[config.mk]
export PLATFORM = asap7
export DESIGN_NAME = fault_lamp_sequencer_flat
export DESIGN_NICKNAME = d
export VERILOG_FILES = /design/src/rtl/fault_lamp_if.sv /design/src/rtl/fault_lamp_sequencer.sv /design/src/flat_wrapper.sv
export SDC_FILE = /design/constraint.sdc
export NUM_CORES = 1
export LEC_CHECK = 0
export ABC_CLOCK_PERIOD_IN_PS = 220
export BUFFER_PORTS_ARGS = -buffer_cell BUFx2_ASAP7_75t_R
export CORE_MARGIN = 3
export CORE_UTILIZATION = 57
export CORNER = BC
export DETAILED_ROUTE_END_ITERATION = 7
export PLACE_DENSITY = 0.86
export SLEW_MARGIN = 20
export SYNTH_ARGS = -nofsm -noshare
export SYNTH_HDL_FRONTEND = slang
export SYNTH_SLANG_ARGS = --single-unit
export TNS_END_PERCENT = 1
[constraint.sdc]
# times in ps, capacitances in fF
create_clock -name clk -period 220 [get_ports clk]
set_input_delay 33 -clock clk [delete_from_list [all_inputs] [get_ports clk]]
set_output_delay 33 -clock clk [all_outputs]
set_load 2 [all_outputs]
[src/rtl/fault_lamp_if.sv]
// Bundles the toggle/hit stimulus and the replayed gate-side outputs of the fault lamp sequencer.
// The master drives lamp toggles, hits and clear; the slave answers with snapshots and FIFO status.
interface fault_lamp_if #(
    parameter int INPUT_COUNT = 2,
    parameter int DEPTH       = 4
);
    localparam int CNT_W = $clog2(DEPTH + 1);

    logic                   toggle_valid;
    logic [INPUT_COUNT-1:0] toggle_mask;
    logic                   fault_hit;
    logic                   clear;
    logic [INPUT_COUNT-1:0] gate_in;
    logic                   gate_fault;
    logic [INPUT_COUNT-1:0] lamp_state;
    logic [CNT_W-1:0]       pending;
    logic                   hit_ready;
    logic                   overflow;

    modport master (
        output toggle_valid, toggle_mask, fault_hit, clear,
        input  gate_in, gate_fault, lamp_state, pending, hit_ready, overflow
    );

    modport slave (
        input  toggle_valid, toggle_mask, fault_hit, clear,
        output gate_in, gate_fault, lamp_state, pending, hit_ready, overflow
    );
endinterface

[src/rtl/fault_lamp_sequencer.sv]
// Tracks lamp toggle state, snapshots it on every fault hit into a small FIFO, and replays
// each snapshot to the fault gate as a rate-limited single-cycle pulse.
module fault_lamp_sequencer #(
    parameter int                   INPUT_COUNT = 2,
    parameter int                   DEPTH       = 4,
    parameter int                   ISSUE_GAP   = 1,
    parameter logic [INPUT_COUNT-1:0] INIT_STATE = '0
) (
    input  logic         clk,
    input  logic         logic_reset_n,
    fault_lamp_if.slave  bus
);
    localparam int PTR_W = (DEPTH > 1) ? $clog2(DEPTH) : 1;
    localparam int CNT_W = $clog2(DEPTH + 1);
    localparam int GAP_W = (ISSUE_GAP > 0) ? $clog2(ISSUE_GAP + 1) : 1;

    logic [PTR_W-1:0]       wr_ptr;
    logic [PTR_W-1:0]       rd_ptr;
    logic [CNT_W-1:0]       count;
    logic [GAP_W-1:0]       gap;
    logic [INPUT_COUNT-1:0] lamps;
    logic [INPUT_COUNT-1:0] gate_in_q;
    logic                   gate_fault_q;
    logic                   overflow_q;
    logic [INPUT_COUNT-1:0] mem [DEPTH];

    logic [INPUT_COUNT-1:0] eff;
    logic [INPUT_COUNT-1:0] snapshot;
    logic                   pop;
    logic                   push;
    logic                   hit_ready;

    function automatic logic [PTR_W-1:0] ptr_next(input logic [PTR_W-1:0] p);
        if (p == PTR_W'(DEPTH - 1)) begin
            return '0;
        end
        return p + PTR_W'(1);
    endfunction

    // Snapshot folds in this cycle's toggles so the gate sees the lamps as of the hit.
    always_comb begin
        eff       = bus.toggle_valid ? bus.toggle_mask : '0;
        snapshot  = lamps ^ eff;
        pop       = (count != '0) && (gap == '0);
        hit_ready = (count < CNT_W'(DEPTH)) || pop;
        push      = bus.fault_hit && hit_ready && !bus.clear;
    end

    always_ff @(posedge clk or negedge logic_reset_n) begin
        if (!logic_reset_n) begin
            wr_ptr       <= '0;
            rd_ptr       <= '0;
            count        <= '0;
            gap          <= '0;
            lamps        <= INIT_STATE;
            gate_in_q    <= INIT_STATE;
            gate_fault_q <= 1'b0;
            overflow_q   <= 1'b0;
        end else if (bus.clear) begin
            wr_ptr       <= '0;
            rd_ptr       <= '0;
            count        <= '0;
            gap          <= '0;
            lamps        <= INIT_STATE;
            gate_in_q    <= INIT_STATE;
            gate_fault_q <= 1'b0;
            overflow_q   <= 1'b0;
        end else begin
            lamps <= snapshot;

            if (push) begin
                wr_ptr <= ptr_next(wr_ptr);
            end

            if (pop) begin
                rd_ptr       <= ptr_next(rd_ptr);
                gate_in_q    <= mem[rd_ptr];
                gate_fault_q <= 1'b1;
                gap          <= GAP_W'(ISSUE_GAP);
            end else begin
                gate_fault_q <= 1'b0;
                if (gap != '0) begin
                    gap <= gap - GAP_W'(1);
                end
            end

            if (push && !pop) begin
                count <= count + CNT_W'(1);
            end else if (pop && !push) begin
                count <= count - CNT_W'(1);
            end

            if (bus.fault_hit && !hit_ready) begin
                overflow_q <= 1'b1;
            end
        end
    end

    // Storage carries no reset; validity is tracked entirely by the pointers and count.
    always_ff @(posedge clk) begin
        if (push) begin
            mem[wr_ptr] <= snapshot;
        end
    end

    assign bus.gate_in    = gate_in_q;
    assign bus.gate_fault = gate_fault_q;
    assign bus.lamp_state = lamps;
    assign bus.pending    = count;
    assign bus.hit_ready  = hit_ready;
    assign bus.overflow   = overflow_q;
endmodule

[src/flat_wrapper.sv]
// flat-port wrapper written by rule: the top's interface ports become plain ports
module fault_lamp_sequencer_flat 
#(
    parameter int                   INPUT_COUNT = 2,
    parameter int                   DEPTH       = 4,
    parameter int                   ISSUE_GAP   = 1,
    parameter logic [INPUT_COUNT-1:0] INIT_STATE = '0
)
  (clk, logic_reset_n, bus_toggle_valid, bus_toggle_mask, bus_fault_hit, bus_clear, bus_gate_in, bus_gate_fault, bus_lamp_state, bus_pending, bus_hit_ready, bus_overflow);
  fault_lamp_if #(.INPUT_COUNT(INPUT_COUNT), .DEPTH(DEPTH)) bus_i ();
  input  logic clk;
  input  logic logic_reset_n;
  input wire logic [$bits(bus_i.toggle_valid)-1:0] bus_toggle_valid;
  input wire logic [$bits(bus_i.toggle_mask)-1:0] bus_toggle_mask;
  input wire logic [$bits(bus_i.fault_hit)-1:0] bus_fault_hit;
  input wire logic [$bits(bus_i.clear)-1:0] bus_clear;
  output wire logic [$bits(bus_i.gate_in)-1:0] bus_gate_in;
  output wire logic [$bits(bus_i.gate_fault)-1:0] bus_gate_fault;
  output wire logic [$bits(bus_i.lamp_state)-1:0] bus_lamp_state;
  output wire logic [$bits(bus_i.pending)-1:0] bus_pending;
  output wire logic [$bits(bus_i.hit_ready)-1:0] bus_hit_ready;
  output wire logic [$bits(bus_i.overflow)-1:0] bus_overflow;
  assign bus_i.toggle_valid = bus_toggle_valid;
  assign bus_i.toggle_mask = bus_toggle_mask;
  assign bus_i.fault_hit = bus_fault_hit;
  assign bus_i.clear = bus_clear;
  assign bus_gate_in = bus_i.gate_in;
  assign bus_gate_fault = bus_i.gate_fault;
  assign bus_lamp_state = bus_i.lamp_state;
  assign bus_pending = bus_i.pending;
  assign bus_hit_ready = bus_i.hit_ready;
  assign bus_overflow = bus_i.overflow;
  fault_lamp_sequencer #(.INPUT_COUNT(INPUT_COUNT), .DEPTH(DEPTH), .ISSUE_GAP(ISSUE_GAP), .INIT_STATE(INIT_STATE)) u_core (.clk(clk), .logic_reset_n(logic_reset_n), .bus(bus_i));
endmodule
==> reports/metrics.yaml, run 1 <==
tritoncts: "built"
fill_cells: 134
finalSetupViolCount: 0
synth_commonest_cells: "16 x INVx1, 14 x NAND2x1, 13 x DFFASRHQNx1, 13 x OA21x2, 8 x DFFHQNx1"
yosysTopAreaCellShare_pct: 29.6
clock-sinks: 21
synthToLayoutAreaGrowth_pct: 18.1
crit_type: "reg -> out"
route.m3.wl_um: 145
worst_pin_slew_ps: 74.5
dpl.hpwl_um: 234
final-hold-violation-count: 0
ys_types: 28
cts_max_level: 1
p_per_area_mw_per_mm2: 27800
synth_area_leader_cell: "DFFASRHQNx1"
ios: 17
yosysMostFrequentCell: "INVx1"
die_w_um: 11.4
fin_nets: 159
grt-ovfl-total: 0
synth-main-ff-cell: "DFFASRHQNx1"
fin_crit_ps: 178
worst_hold_slack_ps: 6.86
cts_buffer_depth: 2
yosysWarnings: 1
grt_max_degree: 16
status: "complete, no violations"
place.gp.congestion: 0.507
num_vias: 1129
syn-cell-area_um2: 16.6
synthCells: 123
ys_async_sr_fraction_pct: 61.9
cts_root_buffer: "BUFx2"
core_area_um2: 27.4
insertedDiodeCount: 0
dieArea_um2: 130
maxCapViolCount: 0
grt_pass1_wl_um: 483
drc: 0
antenna_left: 0
postLayoutCellArea_um2: 19.7
drive_gt1_share_pct: 39.7
num_rows: 19
clk_latency_ps: 36
max_slew_margin_pct: 76.7
slew_viol_final: 0
start_util_pct: 60.7
skew_ps: 3.21
timing.fmax_ghz: 5.60
dieHeight_um: 11.4
period_share_pct: 81.1
power_uw: 547
worstReg2RegStart: "u_core.bus.pending[2]"
first_pass_iters: 3
post_cts_resized: 0
final_cells: 189
wl_m2_um: 110
place_inst: 184
ys_seq_area_share_pct: 43.6
placed_area_um2: 18.9
postRouteWirelength_um: 303
rsz0062_at_grt: "false"
cp-start-kind: "flop"
critPathCaptureType: "output port"
worstPathMaxFanout: 7
io_buffers: 16
ir_worst_vdd_v: 0.0122
p_leak_uw: 0.0109
final.setup.tns_ps: 0
synth-seq-cells: 21
grt_use_total_pct: 2.81
critPathLaunch: "u_core.bus.pending[2]"
crit_arrival_ps: 145
worst_ep_required_time_ps: 187
synth_area_per_cell_um2: 0.135
hp-class: "in -> async"
postCtsSetupRepairBufs: 0
wl_m4_um: 37
cts_buffers: 3
drt-initial-drc-count: 30
routed_via_density: 5.97
grt_pass1_vias: 995
hold_buffers: 1
post_drt_wl_per_cell_um: 1.60
synth.area.top_cells: "DFFASRHQNx1 30%, DFFHQNx1 14%, OA21x2 8.0%, NAND2x1 7.4%, INVx1 4.2%"
cts.clk_slew.worst_paths_ps: 29
-- power by group --
part / internal [uW] / switching [uW] / total, uW / leakage, uW
clock: 79.1 / 49.2 / 128 / 0.000587
combinational: 103 / 78.8 / 182 / 0.00779
sequential: 189 / 47.3 / 236 / 0.00255
total: 371 / 175 / 547 / 0.0109
-- cells by family (layout without fill, tap and decap cells) --
logic type,after synthesis,count (layout),synth area share (%)
compound gates,25,25,15.5
xor+xnor,3,3,2.98
buf+inv,24,40,8.59
flops,21,21,43.6
other cells,1,13,0.263
simple gates,49,49,29.0
-- per-layer routing --
metal	vias to the layer above	part of all wire, %	GRT usage (%)
M3	59	48	5.20
M7	-	0	0
M1	451	-	-
M6	0	0	0
M4	16	12	1.84
M2	603	36	5.69
M5	0	3.3	1.05
-- state kept, by name, indices dropped and copies added (netlist names) --
signal	cells
u_core.wr_ptr	2
u_core.rd_ptr	2
u_core.bus.overflow	1
u_core.gap	1
u_core.bus.gate_in	2
u_core.mem	8
u_core.bus.pending	3
u_core.bus.lamp_state	2
-- worst max-delay path: stages (launching register included) --
cell	delay, ps
DFFASRHQNx1	58
NOR2x2	23
INVx5	10
BUFx2	16
-- placed cells by master (no fill, tap or decap) --
cell type / instances
AND5x1: 1
BUFx24: 1
AND3x1: 3
OR5x1: 3
AND5x2: 1
AND2x2: 7
INVx2: 2
AND4x2: 2
OR3x4: 1
AND3x2: 2
OA211x2: 6
OR3x1: 7
TIEHIx1: 13
OR2x2: 1
XNOR2x1: 1
INVx1: 16
AND4x1: 2
BUFx2: 20
NOR2x1: 4
OAI21x1: 1
DFFASRHQNx1: 13
NAND2x1: 14
DFFHQNx1: 8
AO21x1: 5
NOR2x2: 1
XNOR2x2: 2
INVx5: 1
OA21x2: 13
-- stage by stage --
stage,util [%],setup slack (ps)
CTS,71.7,40.6
floorplan,-,61.3
finish,71.7,41.5
global placement,69.0,53.8
detailed placement,69.0,49.9
global route,71.7,35.5
-- final timing paths --
path | to | slack, ps | depth (start not counted)
setup / recovery | bus_hit_ready | 42 | 3
hold / removal | u_core.bus.gate_in[0] | 7 | 2
setup reg to reg | u_core.mem[2][0] | 53 | 4
hold reg to reg | u_core.mem[1][0] | 46 | 2
max in group asynchronous | u_core.bus.lamp_state[1] | 201 | 2
min in group clk | u_core.gap | 7 | 2
-- cell type report --
class	instances	area [um^2]	area share, %
multi-input cells	77	7.90	40.2
clock buffers	4	0.656	3.34
flip-flops and latches	21	7.26	36.9
well taps	38	1.11	5.64
repair buffers	17	1.24	6.31
inverters	19	0.919	4.67
tie cells	13	0.569	2.89
(Power assumes the default switching activity.)
==> run 2, diff against run 1 <==
ABC_AREA = 1   (was not set)
ABC_CLOCK_PERIOD_IN_PS = 145   (was 220)
CORE_UTILIZATION = 51   (was 57)
PLACE_DENSITY = 0.82   (was 0.86)
clock period = 145 ps   (was 220 ps; I/O delays follow)
==> run 2 against run 1 <==
Net effect: the run now ends with setup timing unresolved; wire length up 2.0%; count of clock-buffer cells in the layout unchanged; core utilization up 2.3 points.
==> reports/metrics.yaml, run 2 <==
ir_worst_vdd_v: 0.0236
tritoncts: "built"
antenna_left: 0
insertedDiodeCount: 0
ys_types: 22
critPathTopFamily: "flip-flops"
worst_pin_slew_ps: 43.2
grt-ovfl-total: 0
placed_area_um2: 19.9
period_share_pct: 118
place_inst: 197
syn-cell-area_um2: 16.0
r2r_end: "u_core.bus.pending[2]"
rsz0062_at_grt: "true"
hp-class: "in -> async"
place.gp.congestion: 0.512
critPathCapture: "u_core.bus.pending[2]"
drc: 0
largest_reg_flops: 8
synth_commonest_cells: "21 x AO21x1, 18 x INVx1, 16 x NOR2x1, 13 x DFFASRHQNx1, 10 x NAND2x1"
grt_max_degree: 14
ys_seq_area_share_pct: 45.3
timing.fmax_ghz: 5.85
worst_ep_required_time_ps: 169
grt_pass1_vias: 1099
cts_max_level: 1
critPathCaptureType: "flop"
final_cells: 205
ios: 17
pre_cts_ws_ps: -27.8
fin_crit_ps: 171
slowest_stage: "DFFASRHQNx1"
drt-initial-drc-count: 9
synth-seq-cells: 21
clock-sinks: 21
yosysWarnings: 1
cts_buffer_depth: 2
cp.depth: 7
reg2reg_depth: 7
crit_arrival_ps: 195
cts_buffers: 3
start_util_pct: 56.2
first_pass_iters: 2
worst_slack_ps: -26.0
max_slew_margin_pct: 86.5
final-hold-violation-count: 0
core_area_um2: 28.5
p_seq_share_pct: 33.6
post_drt_wl_per_cell_um: 1.51
share_clk_of_total_power_pct: 12.4
cts_root_buffer: "BUFx2"
p_per_area_mw_per_mm2: 54700
worstPathMaxFanout: 7
status: "complete, but fails checks"
synth-main-ff-cell: "DFFASRHQNx1"
num_vias: 1101
fill_cells: 149
finalSetupViolCount: 20
num_rows: 19
power.internal_uw: 726
synthToLayoutAreaGrowth_pct: 31.6
p_leak_uw: 0.0116
routed_via_density: 5.37
slew_viol_final: 0
crit_type: "reg -> reg"
postRouteWirelength_um: 309
seqCellArea_um2: 7.26
critPathLaunch: "u_core.gap"
cp-start-kind: "flop"
path_buf_inv: 1
dieArea_um2: 135
fin_nets: 175
clk_latency_ps: 35
yosysMostFrequentCell: "AO21x1"
max_stage_delay_ps: 54
synth.area.top_cells: "DFFASRHQNx1 31%, DFFHQNx1 15%, AO21x1 11%, NOR2x1 8.7%, NAND2x1 5.5%"
maxCapViolCount: 0
final_cell_mix: "20 x AO21x1, 17 x BUFx2, 16 x INVx1, 16 x NOR2x1, 15 x BUFx3"
failed_checks: "setup timing"
grt_use_total_pct: 2.82
final_common_cell: "AO21x1"
io_buffers: 16
skew_ps: 2.71
final.setup.tns_ps: -317
dieHeight_um: 11.6
synth_area_leader_cell: "DFFASRHQNx1"
post-route-util_pct: 74.0
cts.clk_slew.worst_paths_ps: 26
postLayoutCellArea_um2: 21.1
rrSetupSlack_ps: -26
yosysTopAreaCellShare_pct: 30.7
drive_gt1_share_pct: 35.9
top_register: "u_core.mem"
sw_frac_of_total_pct: 37.1
comb_power_share_pct: 54.0
grt_pass1_wl_um: 498
multi_input_area_um2: 7.64
dpl.hpwl_um: 249
worstReg2RegStart: "u_core.gap"
ys_async_sr_fraction_pct: 61.9
synth_area_per_cell_um2: 0.135
path_cells: "NOR2x1 > NOR2x2 > BUFx6f > NAND3x1 > AOI21x1 > XOR2x2 > OAI21x1"
p_sw_uw: 428
die_w_um: 11.6
synthCells: 119
==> run 2: how the worst min path moves through the flow <==
stage	to	slack (ps)	depth (start not counted)
2_1_floorplan	u_core.bus.gate_in[0]	5	0
3_3_place_gp	u_core.bus.pending[1]	26	1
3_5_place_dp	u_core.bus.pending[1]	26	1
4_1_cts	u_core.bus.pending[1]	9	3
5_1_grt	u_core.bus.pending[1]	9	3
6_report	u_core.bus.pending[1]	10	3
==> run 2: worst min-delay path, cell delays in order <==
cell   delay (ps)
BUFx2          10
BUFx2          11
BUFx2          26
==> run 2: power groups by stage <==
stage	Sequential, uW	Combinational [uW]	Clock, uW
final	388	623	143
after global routing	394	649	150
after CTS	389	612	144
after detailed placement	396	560	0
after global placement	394	551	0
after floorplan	392	420	0
==> run 2: kinds of logic after synthesis <==
logic type,after synthesis,share of synthesized area [%]
compound gates,32,19.3
xor+xnor,5,5.09
buf+inv,22,7.45
flops,21,45.3
other cells,1,0.273
simple gates,38,22.6
==> run 2: layout make-up <==
type,count,area share [%]
tie,13,2.69
tap,38,5.25
clock buffer,4,2.14
timing repair buffer,34,14.5
multi-input combinational,75,36.2
inverter,20,4.83
sequential,21,34.4
==> run 2: routing by layer <==
layer	up-vias	part of all wire, %	global-route usage [%]	routed length [um]
M4	5	11	1.75	35
M5	0	0.65	0.531	2
M7	-	0	0	0
M3	47	49	5.71	151
M6	0	0	0	0
M1	452	-	-	-
M2	597	39	5.69	119
==> run 2: per-stage QoR <==
step / power, uW / hold slack, ps
2_1_floorplan: 811 / 4.85
3_3_place_gp: 945 / 25.9
3_5_place_dp: 956 / 26.2
4_1_cts: 1150 / 9.17
5_1_grt: 1190 / 9.09
6_report: 1150 / 9.61
==> run 2: timing repair <==
action,CTS,global route
setup buffers,2,0
endpoints found under the hold margin,13,0
gates resized for setup,12,5
hold buffers,2,0
endpoints found under the setup margin,20,21
pin swaps,7,3
==> run 3, diff against run 2 <==
CTS_CLUSTER_SIZE = 12   (was not set)
MAX_ROUTING_LAYER = M5   (was not set)
==> run 3 against run 2 <==
Net effect: the run still ends with setup timing unresolved; clock skew is 0.47 ps higher; global-route usage up 1.0 points; setup slack worse by 0.92 ps; core utilization is 0.41 points higher; count of clock-buffer cells in the layout stayed put; wire length is 0.97% lower; total power up 0.25%; combinational power hardly changed; cell count did not move; die area did not move.
==> reports/metrics.yaml, run 3 (synthesis results as in run 2) <==
path_cells: "NAND2x1 > OAI21x1 > BUFx3 > NOR2x1 > INVx1 > AO21x1 > OAI21x1"
period_share_pct: 119
drt-initial-drc-count: 10
r2r_end: "u_core.bus.gate_in[0]"
p_leak_uw: 0.0116
synthToLayoutAreaGrowth_pct: 32.4
worstPathMaxFanout: 5
crit_type: "reg -> reg"
max_slew_margin_pct: 84.4
finalSetupViolCount: 20
seqCellArea_um2: 7.26
cts_buffer_depth: 2
hp-class: "in -> async"
ir_worst_vdd_v: 0.0229
place.gp.congestion: 0.519
first_pass_iters: 2
slew_viol_final: 0
final-hold-violation-count: 0
start_util_pct: 56.2
slowest_stage: "DFFASRHQNx1"
rrSetupSlack_ps: -27
tritoncts: "built"
io_buffers: 16
timing.fmax_ghz: 5.82
final_common_cell: "AO21x1"
critPathCaptureType: "flop"
placed_area_um2: 20.0
drive_gt1_share_pct: 37.7
top_register: "u_core.mem"
cts_max_level: 1
pre_cts_ws_ps: -25.3
dieHeight_um: 11.6
largest_reg_flops: 8
crit_arrival_ps: 194
final_cell_mix: "20 x AO21x1, 17 x BUFx2, 15 x BUFx3"
dpl.hpwl_um: 259
grt_use_total_pct: 3.86
cts.clk_slew.worst_paths_ps: 27
max_stage_delay_ps: 54
fill_cells: 142
num_rows: 19
grt_pass1_wl_um: 523
dieArea_um2: 135
critPathLaunch: "u_core.bus.pending[2]"
postLayoutCellArea_um2: 21.2
cts_root_buffer: "BUFx2"
failed_checks: "setup timing"
num_vias: 1101
drc: 0
multi_input_area_um2: 7.70
critPathTopFamily: "flip-flops"
worst_pin_slew_ps: 49.9
cts_buffers: 3
maxCapViolCount: 0
power_uw: 1160
status: "complete, but fails checks"
crit_top_cell: "OAI21x1"
grt-ovfl-total: 0
postRouteWirelength_um: 306
grt_max_degree: 14
cp-start-kind: "flop"
die_w_um: 11.6
clk_latency_ps: 35
fin_nets: 175
insertedDiodeCount: 0
grt_pass1_vias: 1109
critPathCapture: "u_core.bus.gate_in[0]"
place_inst: 198
worst_ep_required_time_ps: 167
fin_crit_ps: 172
path_buf_inv: 2
skew_ps: 3.18
antenna_left: 0
ios: 17
post_drt_wl_per_cell_um: 1.49
final_cells: 205
p_per_area_mw_per_mm2: 54500
clock-sinks: 21
reg2reg_depth: 7
routed_via_density: 5.37
cp.depth: 7
core_area_um2: 28.5
worstReg2RegStart: "u_core.bus.pending[2]"
rsz0062_at_grt: "true"
worst_slack_ps: -26.9
==> run 3: cell types whose count changed in the layout (fill, tap and decap cells not counted) <==
| cell | before | now |
|---|---|---|
| INVx2 | 1 | 2 |
| NAND2x2 | 4 | 3 |
| NAND2x1 | 9 | 10 |
| INVx4 | 1 | 2 |
| INVx1 | 16 | 14 |
| NOR2x2 | 1 | 3 |
| NOR2x1 | 16 | 14 |
==> run 3: report_power, final <==
group          total [uW]  internal [uW]  switching [uW]
Sequential            390            320            69.7
Combinational         622            329             293
Clock                 144           75.0            69.5
==> run 3: worst min path at each step <==
stage               cells after the start     startpoint                    end
finish                                  3  logic_reset_n  u_core.bus.pending[2]
CTS                                     3  logic_reset_n  u_core.bus.pending[1]
global route                            3  logic_reset_n  u_core.bus.pending[1]
detailed placement                      1  logic_reset_n  u_core.bus.pending[1]
floorplan                               0  logic_reset_n  u_core.bus.gate_in[0]
global placement                        1  logic_reset_n  u_core.bus.pending[1]
==> run 3: area by class of cell <==
cell class              count  share of cell area [%]
tie cells                  13                    2.68
inverters                  20                    5.08
well taps                  38                    5.22
repair buffers             34                    14.4
clock buffers               4                    2.13
flip-flops and latches     21                    34.2
multi-input cells          75                    36.3
==> run 3: tightest hold or removal path, stage by stage <==
cell and delay (ps):
BUFx2 10, BUFx2 11, BUFx2 25
==> run 3: what timing repair did <==
item,in CTS,in global routing
setup endpoints to repair,20,21
hold endpoints to repair,13,0
hold buffers,2,0
gates resized for setup,20,2
setup buffers,1,0
pin swaps,6,2
==> run 3: per-layer routing <==
metal | track usage (%) | wire length, um | vias up
M5 | 0.619 | 4 | 0
M3 | 6.02 | 148 | 57
M1 | - | - | 452
M7 | - | 0 | -
M4 | 1.81 | 38 | 8
M6 | - | 0 | 0
M2 | 5.96 | 116 | 584
==> run 3: metrics by stage <==
stage	hold WS [ps]	util (%)	setup TNS [ps]
finish	7.57	74.4	-319
global route	7.11	74.4	-417
CTS	7.52	74.3	-315
detailed placement	26.1	70.1	-305
global placement	26.2	70.1	-285
floorplan	4.85	-	-220
